===== src/rtl/btn_pkg.sv =====
// Shared definitions for the pushbutton conditioner: FSM state encoding and default parameters.
package btn_pkg;

  localparam logic [1:0] ST_UP      = 2'd0;
  localparam logic [1:0] ST_PEND_DN = 2'd1;
  localparam logic [1:0] ST_DOWN    = 2'd2;
  localparam logic [1:0] ST_PEND_UP = 2'd3;

  typedef enum logic [1:0] {
    StUp     = ST_UP,
    StPendDn = ST_PEND_DN,
    StDown   = ST_DOWN,
    StPendUp = ST_PEND_UP
  } btn_state_e;

  localparam int unsigned DefN         = 3;
  localparam int unsigned DefTickDiv   = 12000;
  localparam int unsigned DefDbTicks   = 20;
  localparam int unsigned DefHoldTicks = 1000;

endpackage


===== src/rtl/db_channel.sv =====
// One debounce channel: qualification FSM, qual/hold counters and registered outputs.
module db_channel
  import btn_pkg::*;
#(
  parameter int unsigned DB_TICKS   = DefDbTicks,
  parameter int unsigned HOLD_TICKS = DefHoldTicks
) (
  input  logic clk,
  input  logic rst,
  input  logic tick,
  input  logic sync_n,
  output logic db_n,
  output logic press,
  output logic rel,
  output logic hold
);

  localparam int unsigned QW = $clog2(DB_TICKS + 1);
  localparam int unsigned HW = $clog2(HOLD_TICKS + 1);
  localparam logic [QW-1:0] QualLast = QW'(DB_TICKS - 1);
  localparam logic [HW-1:0] HoldLast = HW'(HOLD_TICKS - 1);
  localparam logic [HW-1:0] HoldMax  = HW'(HOLD_TICKS);

  btn_state_e    state_q, state_d;
  logic [QW-1:0] qual_q, qual_d;
  logic [HW-1:0] hcnt_q, hcnt_d;
  logic          hold_q, hold_d;
  logic          db_n_q, db_n_d;
  logic          press_q, press_d;
  logic          rel_q, rel_d;

  always_ff @(posedge clk or negedge rst) begin
    if (!rst) begin
      state_q <= StUp;
      qual_q  <= '0;
      hcnt_q  <= '0;
      hold_q  <= 1'b0;
      db_n_q  <= 1'b1;
      press_q <= 1'b0;
      rel_q   <= 1'b0;
    end else begin
      state_q <= state_d;
      qual_q  <= qual_d;
      hcnt_q  <= hcnt_d;
      hold_q  <= hold_d;
      db_n_q  <= db_n_d;
      press_q <= press_d;
      rel_q   <= rel_d;
    end
  end

  always_comb begin
    state_d = state_q;
    qual_d  = qual_q;
    hcnt_d  = hcnt_q;
    hold_d  = hold_q;
    db_n_d  = db_n_q;
    press_d = 1'b0;
    rel_d   = 1'b0;
    unique case (state_q)
      StUp: begin
        if (!sync_n) begin
          state_d = StPendDn;
          qual_d  = '0;
        end
      end
      StPendDn: begin
        // A revert on the qualifying tick wins: the press is abandoned.
        if (sync_n) begin
          state_d = StUp;
        end else if (tick) begin
          if (qual_q == QualLast) begin
            state_d = StDown;
            press_d = 1'b1;
            db_n_d  = 1'b0;
            hcnt_d  = '0;
          end else begin
            qual_d = qual_q + 1'b1;
          end
        end
      end
      StDown: begin
        if (tick) begin
          if (hcnt_q != HoldMax) hcnt_d = hcnt_q + 1'b1;
          if (hcnt_q == HoldLast) hold_d = 1'b1;
        end
        if (sync_n) begin
          state_d = StPendUp;
          qual_d  = '0;
        end
      end
      StPendUp: begin
        if (!sync_n) begin
          state_d = StDown;
        end else if (tick) begin
          if (qual_q == QualLast) begin
            state_d = StUp;
            rel_d   = 1'b1;
            db_n_d  = 1'b1;
            hold_d  = 1'b0;
          end else begin
            qual_d = qual_q + 1'b1;
          end
        end
      end
      default: state_d = StUp;
    endcase
  end

  assign db_n  = db_n_q;
  assign press = press_q;
  assign rel   = rel_q;
  assign hold  = hold_q;

endmodule


===== src/rtl/btn_debounce.sv =====
// Pushbutton conditioner: per-channel two-flop synchronisers, a shared tick prescaler and
// one debounce channel per button.
module btn_debounce
  import btn_pkg::*;
#(
  parameter int unsigned N          = DefN,
  parameter int unsigned TICK_DIV   = DefTickDiv,
  parameter int unsigned DB_TICKS   = DefDbTicks,
  parameter int unsigned HOLD_TICKS = DefHoldTicks
) (
  input  logic         clk,
  input  logic         rst,
  input  logic [N-1:0] btn_n,
  output logic [N-1:0] db_n,
  output logic [N-1:0] press,
  output logic [N-1:0] rel,
  output logic [N-1:0] hold
);

  localparam int unsigned PW = $clog2(TICK_DIV);
  localparam logic [PW-1:0] PreLast = PW'(TICK_DIV - 1);

  logic [N-1:0]  sync0_q, sync1_q;
  logic [PW-1:0] pre_q, pre_d;
  logic          tick;

  // Synchronisers reset to released so nothing is seen as pressed out of reset.
  always_ff @(posedge clk or negedge rst) begin
    if (!rst) begin
      sync0_q <= '1;
      sync1_q <= '1;
    end else begin
      sync0_q <= btn_n;
      sync1_q <= sync0_q;
    end
  end

  assign tick = (pre_q == PreLast);

  always_comb begin
    pre_d = pre_q + 1'b1;
    if (tick) pre_d = '0;
  end

  always_ff @(posedge clk or negedge rst) begin
    if (!rst) pre_q <= '0;
    else      pre_q <= pre_d;
  end

  for (genvar i = 0; i < N; i++) begin : g_ch
    db_channel #(
      .DB_TICKS   (DB_TICKS),
      .HOLD_TICKS (HOLD_TICKS)
    ) u_ch (
      .clk    (clk),
      .rst    (rst),
      .tick   (tick),
      .sync_n (sync1_q[i]),
      .db_n   (db_n[i]),
      .press  (press[i]),
      .rel    (rel[i]),
      .hold   (hold[i])
    );
  end

endmodule


===== config.mk =====
export PLATFORM = ihp-sg13g2
export DESIGN_NAME = btn_debounce
export DESIGN_NICKNAME = d
export VERILOG_FILES = /design/src/rtl/btn_pkg.sv /design/src/rtl/db_channel.sv /design/src/rtl/btn_debounce.sv
export SDC_FILE = /design/constraint.sdc
export NUM_CORES = 1
export LEC_CHECK = 0
export BUFFER_PORTS_ARGS = -buffer_cell sg13g2_buf_2
export CAP_MARGIN = 0
export CORE_ASPECT_RATIO = 0.8
export CORE_MARGIN = 30
export CORE_UTILIZATION = 40
export CTS_BUF_LIST = sg13g2_buf_16
export DETAILED_ROUTE_END_ITERATION = 8
export GPL_ROUTABILITY_DRIVEN = 0
export PLACE_DENSITY_LB_ADDON = 0.3
export SETUP_SLACK_MARGIN = 0.4
export SLEW_MARGIN = 0
export SYNTH_ARGS = -nofsm -noshare
export SYNTH_HDL_FRONTEND = slang
export SYNTH_HIERARCHICAL = 1
export SYNTH_SLANG_ARGS = --single-unit
export TNS_END_PERCENT = 20

===== constraint.sdc =====
create_clock -name clk -period 3.3 [get_ports clk]
set_input_delay 0.495 -clock clk [delete_from_list [all_inputs] [get_ports clk]]
set_output_delay 0.495 -clock clk [all_outputs]
set_load 0.005 [all_outputs]

==> summary.md, run 1 <==
| Metric | Value |
|---|---|
| Outcome | `complete, but fails checks` |
| Violated checks | `max-fanout violations` |
| GR Util Metal3 | `6.902%` |
| LEAKAGE | `715.5 nW` |
| Metal4 Wirelength | `66 µm` |
| RSZ-0062 raised after global routing | `no` |
| Clock Sinks | `83` |
| CTS buffer count | `17` |
| Clock Skews | `0.01388 ns` |
| Synthesized flop and latch total | `83` |
| Vias/cell | `6.340` |
| HPWL Detailed | `8.361 mm` |
| Initial Util | `40.47%` |
| Antenna fix cells | `0` |
| Final nets | `515` |
| Final WL | `11.50 mm` |
| Final setup viols | `0` |
| Number of antenna-violating nets in the routed design | `0` |
| Largest cells by area after synthesis | `dfrbpq_1 (51%), a21oi_1 (5.3%), o21ai_1 (4.2%), inv_1 (2.8%), nor2_1 (2.7%)` |
| Gr busiest metal | `Metal2` |
| TNS Setup | `0 ns` |
| CTS hold repair buffers | `0` |
| Gate Count Post-Synth | `460` |
| Clock Power Share | `43.6%` |
| Clock Tree Buf Depth | `2` |
| # Taps | `0` |
| Slew @ Worst Pin | `0.5979 ns` |
| Slew headroom | `76.15%` |
| Crit. End Element | `flip-flop` |
| Max-slew violation count | `0` |
| I/O Buffers | `16` |
| Detailed-route via count | `3303` |
| Max-cap viol count | `0` |
| Sequential area share after synthesis | `51.47%` |
| Root Buffer | `buf_16` |
| Initial antenna violation count | `0` |
| Number of DRC markers in iteration 0 | `158` |
| Final-report hold violation count | `0` |
| Layout cell share with drive strength beyond 1 | `10.94%` |
| Synth warn | `6` |
| Final Instance Area | `0.008842 mm²` |
| Gr usage total | `4.075%` |
| Full die area | `0.04032 mm²` |
| CTS resizes | `0` |
| Row Count | `33` |
| Fin crit share | `62.24%` |
| Max-fanout violation count | `1` |
| Post-synthesis cell area | `0.007900 mm²` |
| Metal2 Resource Use GR | `9.724%` |
| Number of post-CTS setup repair buffers | `0` |
| Top cell type's share of synthesized area | `51.47%` |
| Placed Area | `0.008000 mm²` |
| Synth-to-Final Area Change | `11.92%` |
| Sw Pwr | `0.3513 mW` |
| Hold Crit Class | `flip-flop to flip-flop` |
| Distinct cells, synth | `43` |
| Gr ovfl total | `0` |
| Pint | `2.121 mW` |
| Top_reg_cell synth | `dfrbpq_1` |
| WL Metal2 | `6.102 mm` |
| CTS tree | `done` |
| Pre-CTS setup slack | `1.222 ns` |
| Drt wl/cell | `22.07 µm` |
| Die Width | `217.1 µm` |
| Synth area leader | `dfrbpq_1` |
| First-pass GRT wire length | `19.66 mm` |
| Worst skew pair latency | `0.22 ns` |
| Mean area per synthesized cell | `17.17 µm²` |
| Clock-pin slew on the worst setup and hold paths | `0.02 ns` |
| Vias in the first global route | `3405` |
| Final WS setup | `1.246 ns` |
| Power Density | `279.7 mW/mm²` |
| Crit path DAT | `2.15 ns` |
| Sw frac | `14.21%` |
| Peak supply drop | `2.229 mV` |
| Max frequency | `486.9 MHz` |
| Hold Worst Slack | `0.1925 ns` |
| Seq pwr share | `55.0%` |
| CTS H-Tree Depth | `4` |
| Critical Path Fanout Max | `8` |
| Required @ worst endpoint | `3.40 ns` |
| Core Area | `0.01952 mm²` |
| Final Core Density | `45.30%` |
| Final Critical Period | `2.054 ns` |
| Ports | `17` |
| WL Metal3 | `5.327 mm` |
| CP Class | `flip-flop to flip-flop` |
| Worst setup SP type | `flip-flop` |
| Grt Metal4 use | `0%` |
| Pre-antenna DRT Iters | `6` |
| Post-route DRC violation count | `0` |
| Largest net degree at the start of global routing | `17` |
| Die height | `185.7 µm` |
| Post-Syn Nets | `465` |
| Combinational share of power | `1.4%` |
[power by group through the flow]
stage / combinational (mW) / sequential [mW] / clock, mW
after floorplan: 0.0180 / 1.37 / 0
after global placement: 0.0342 / 1.37 / 0
after detailed placement: 0.0350 / 1.37 / 0
after CTS: 0.0354 / 1.36 / 1.10
after global routing: 0.0394 / 1.36 / 1.14
final: 0.0343 / 1.36 / 1.08
[stage by stage]
step,power (mW),instances
2_1_floorplan,1.390,460
3_3_place_gp,1.406,491
3_5_place_dp,1.407,491
4_1_cts,2.496,521
5_1_grt,2.540,521
6_report,2.473,521
[placed cells by master, fill, tap and decap left out, types with 12 or more instances in the layout]
cell type  instances
inv_1             53
nand2_1           27
nand4_1           19
xor2_1            12
dfrbpq_1          83
o21ai_1           37
or3_1             12
nand3_1           21
buf_2             16
buf_1             28
a21oi_1           46
buf_16            17
nor2_1            29
[cell families after synthesis]
family | count (synthesis) | share of synthesized area, %
compound gates | 102 | 12.63
xor+xnor | 19 | 3.491
buf+inv | 55 | 6.087
flops | 83 | 51.47
mux | 12 | 2.779
simple gates | 189 | 23.54
[synth_stat cells, types with 2 or more instances]
master / number
a22oi_1: 6
xnor2_1: 7
a21oi_2: 7
nor3_1: 10
nor4_1: 11
nand3_1: 21
nand2_1: 27
o21ai_1: 37
or3_1: 12
nor2_1: 29
a21oi_1: 46
buf_1: 2
nand3b_1: 3
buf_4: 2
inv_1: 40
or2_1: 2
buf_2: 2
nand2b_2: 2
a21o_1: 5
nor2b_1: 8
xor2_1: 12
nor4_2: 3
inv_2: 2
and3_1: 6
buf_8: 6
and4_1: 2
or4_1: 5
mux2_1: 11
nand4_1: 19
and2_1: 10
nand2b_1: 10
nor2_2: 2
dfrbpq_1: 83
[final cells by class]
class,count,area (µm²)
Multi-Input combinational cell,322,3353
Inverter,42,232.2
Clock buffer,17,771.1
Timing Repair Buffer,44,348.4
Clock inverter,13,70.76
Fill cell,1144,10680
Sequential cell,83,4066
[final timing paths]
check                                         end  slack [ns]        from  cells past startpoint
setup / recovery           g_ch[2].u_ch/hcnt_q[2]        1.25    pre_q[9]                     10
hold / removal                         sync1_q[1]        0.19  sync0_q[1]                      0
setup reg to reg           g_ch[2].u_ch/hcnt_q[2]        1.25    pre_q[9]                     10
hold reg to reg                        sync1_q[1]        0.19  sync0_q[1]                      0
max in group asynchronous      g_ch[2].u_ch/press        2.04         rst                      4
min in group asynchronous              sync0_q[0]        0.53         rst                      1
[critical path, stage by stage (launching register included)]
cell      delay [ns]
dfrbpq_1        0.21
and3_1          0.16
nand4_1         0.16
nor2_2          0.18
nand3_1         0.25
nor4_2          0.24
buf_1           0.18
buf_1           0.16
buf_1           0.19
a21oi_1         0.11
mux2_1          0.13
[sequential cells by signal (all words and copies together), names as in the netlist]
name / flops
g_ch.u_ch/hcnt_q: 30
g_ch.u_ch/qual_q: 15
pre_q: 14
g_ch.u_ch/state_q: 6
g_ch.u_ch/db_n: 3
g_ch.u_ch/hold: 3
g_ch.u_ch/press: 3
g_ch.u_ch/rel: 3
sync0_q: 3
sync1_q: 3
[layer usage]
metal	part of all wire, %	up-vias
Metal1	-	1793
Metal2	53	1485
Metal3	46	23
Metal4	0.57	2
Metal5	0.043	-
Note: power is estimated with default switching activity, not from simulation.
==> run 2: changes to the inputs <==
clock period = 2 ns   (was 3.3 ns; I/O delays follow)
==> run 2 against run 1 <==
  * The flow still finishes with violations (max-fanout violations)
  * Die area stayed put
  * Sequential share of layout area shrank 1.3 points
  * Final cell count is 5.2% higher
  * Total power increased by 66%
  * Clock skew is 0.0048 ns lower
  * Setup slack worse by 0.79 ns
  * Highest routed layer unchanged
  * Clock power up 66%
  * Design area rose by 3.1%
==> summary.md, run 2 (synthesized netlist as in run 1, its figures left out) <==
| Metric | Value |
|---|---|
| Outcome | `complete, but fails checks` |
| Violated checks | `max-fanout violations` |
| First-pass GRT wire length | `20.38 mm (+3.7%)` |
| Gr usage total | `4.193% (+0.12 points)` |
| Seq pwr share | `54.8% (-0.2 points)` |
| HPWL Detailed | `8.607 mm (+2.9%)` |
| Fin crit share | `77.07% (+15 points)` |
| Most frequent cells in the layout | `dfrbpq_1 (78), inv_1 (55), a21oi_1 (44), buf_1 (43), o21ai_1 (37)` |
| Hold Crit Class | `flip-flop to flip-flop` |
| # Taps | `0 (unchanged)` |
| Row Count | `33 (unchanged)` |
| Area of the multi-input gates | `0.003386 mm² (+0.97%)` |
| RSZ-0062 raised after global routing | `yes` |
| Max FFs per register | `30 (unchanged)` |
| Antenna fix cells | `0 (unchanged)` |
| Crit. End Element | `flip-flop` |
| Max frequency | `648.8 MHz (+33%)` |
| Max-slew violation count | `0 (unchanged)` |
| CTS H-Tree Depth | `4 (unchanged)` |
| Crit path DAT | `1.64 ns (-0.51 ns)` |
| Largest register by flop count | `g_ch.u_ch/hcnt_q` |
| Clock Skews | `0.009081 ns (-0.004799 ns)` |
| Pre-antenna DRT Iters | `4 (-2)` |
| WL Metal3 | `5.427 mm (+1.9%)` |
| TNS Setup | `0 ns (unchanged)` |
| Top Metal Used | `Metal5` |
| Top cell by count, worst path | `nand4_1` |
| Final WL | `12.11 mm (+5.3%)` |
| Root Buffer | `buf_16` |
| Number of DRC markers in iteration 0 | `191 (+21%)` |
| CP Class | `flip-flop to flip-flop` |
| Post-route DRC violation count | `0 (unchanged)` |
| Final Critical Period | `1.541 ns (-0.5124 ns)` |
| Combinational share of power | `1.4% (about the same)` |
| Clock Sinks | `83 (unchanged)` |
| Max-fanout violation count | `1 (unchanged)` |
| Drt wl/cell | `22.09 µm (about the same)` |
| Clock-pin slew on the worst setup and hold paths | `0.02 ns (about the same)` |
| Number of antenna-violating nets in the routed design | `0 (unchanged)` |
| Worst path cell trace | `and3_1 > nand4_1 > nor2_2 > buf_2 > buf_8 > nand4_1 > nor3_1 > o21ai_1 > buf_4 > buf_1 > xor2_1 > nor2_1` |
| Crit-path max cell delay | `0.20 ns (-0.05 ns)` |
| LEAKAGE | `704.0 nW (-1.6%)` |
| CTS tree | `done` |
| Slew headroom | `86.42% (+10 points)` |
| Worst setup SP type | `flip-flop` |
| Biggest regs | `g_ch.u_ch/hcnt_q (30), g_ch.u_ch/qual_q (15), pre_q (14)` |
| Core Area | `0.01952 mm² (unchanged)` |
| Sw Pwr | `0.5915 mW (+68%)` |
| Slew @ Worst Pin | `0.3406 ns (-0.2574 ns)` |
| Die Width | `217.1 µm (unchanged)` |
| WL Metal2 | `6.413 mm (+5.1%)` |
| Detailed-route via count | `3437 (+4.1%)` |
| Overall power | `4.098 mW (+66%)` |
| Sw frac | `14.43% (+0.23 points)` |
| Required @ worst endpoint | `2.10 ns (-1.30 ns)` |
| Initial Util | `40.47% (unchanged)` |
| Filler cells | `1124 (-1.7%)` |
| Synth-to-Final Area Change | `15.43%` |
| Worst skew pair latency | `0.22 ns (about the same)` |
| Final nets | `540 (+4.9%)` |
| Layout cell share with drive strength beyond 1 | `14.42% (+3.5 points)` |
| Commonest non-fill, non-tap cell in the layout | `dfrbpq_1` |
| I/O Buffers | `16 (unchanged)` |
| Initial antenna violation count | `0 (unchanged)` |
| Storage cell area | `0.004075 mm² (+0.22%)` |
| Vias in the first global route | `3530 (+3.7%)` |
| Die height | `185.7 µm (unchanged)` |
| Ports | `17 (unchanged)` |
| Critical Path Fanout Max | `7 (-1)` |
| Max-cap viol count | `0 (unchanged)` |
| Final setup viols | `0 (unchanged)` |
| Clock Power Share | `43.7% (about the same)` |
| Pint | `3.506 mW (+65%)` |
| Power Density | `449.4 mW/mm² (+61%)` |
| Gr ovfl total | `0 (unchanged)` |
| Final-report hold violation count | `0 (unchanged)` |
| Largest net degree at the start of global routing | `17 (unchanged)` |
| CTS hold repair buffers | `0 (unchanged)` |
| Vias/cell | `6.272 (-1.1%)` |
| Metal4 Wirelength | `240 µm (+260%)` |
| Clock Tree Buf Depth | `2 (unchanged)` |
| CTS buffer count | `17 (unchanged)` |
| Full die area | `0.04032 mm² (unchanged)` |
| Peak supply drop | `7.429 mV (+230%)` |
| CP max stage cell | `dfrbpq_2` |
## run 2: changes by cell type in the layout (fill, tap and decap cells not counted), moves of 5 or more
cell / before / now
buf_1: 28 / 43
buf_2: 16 / 23
dfrbpq_1: 83 / 78
dfrbpq_2: 0 / 5
## run 2: stage by stage
stage / utilization (%) / worst slack, ns / cell area, µm² / hold slack [ns] / std cells
final: 46.72 / 0.4586 / 9119 / 0.1900 / 548
after global routing: 46.72 / 0.3563 / 9119 / 0.1814 / 548
after CTS: 46.01 / 0.3667 / 8981 / 0.1740 / 536
after detailed placement: 41.33 / 0.1673 / 8067 / 0.1869 / 499
after global placement: 41.33 / 0.2445 / 8067 / 0.1865 / 499
after floorplan: - / 0.2702 / 7907 / 0.1836 / 460
## run 2: path summary, 6_finish.rpt
path,cells after the start,to,slack [ns],startpoint
max,12,g_ch[1].u_ch/hcnt_q[5],0.46,pre_q[9]
min,0,sync1_q[1],0.19,sync0_q[1]
max reg2reg,12,g_ch[1].u_ch/hcnt_q[5],0.46,pre_q[9]
min reg2reg,0,sync1_q[1],0.19,sync0_q[1]
max in group asynchronous,3,g_ch[0].u_ch/hcnt_q[5],1.12,rst
min in group asynchronous,1,g_ch[0].u_ch/qual_q[2],0.34,rst
## run 2: power groups by stage
stage | sequential (mW) | clock, mW | combinational (mW)
2_1_floorplan | 2.27 | 0 | 0.0296
3_3_place_gp | 2.26 | 0 | 0.0591
5_1_grt | 2.25 | 1.89 | 0.0673
3_5_place_dp | 2.26 | 0 | 0.0601
4_1_cts | 2.25 | 1.82 | 0.0604
6_report | 2.25 | 1.79 | 0.0593
## run 2: layout make-up
cell class,count,area share [%]
timing repair buffer,69,6.287
clock buffer,17,8.456
inverter,42,2.547
multi-input combinational,322,37.13
clock inverter,15,0.8953
sequential,83,44.69
## run 2: what timing repair did
item                                    in CTS  in global routing
resized for setup                            6                 12
setup buffers                                5                 12
endpoints found under the setup margin      37                 43
pin swaps                                    3                  8
## run 2: layer usage
| layer | global-route usage (%) | up-vias |
|---|---|---|
| Metal3 | 6.742 | 63 |
| Metal4 | 0.1320 | 2 |
| Metal5 | 0 | - |
| Metal1 | - | 1851 |
| Metal2 | 10.34 | 1521 |
## run 2: critical path: cells and delay by family (launching register included)
kind                      cells  cell delay (ns)
buffers and inverters         4             0.35
xor gates and xnor gates      1             0.09
and+or+nand+nor               6             0.70
AOI/OAI and AO/OA             1             0.08
DFF                           1             0.20
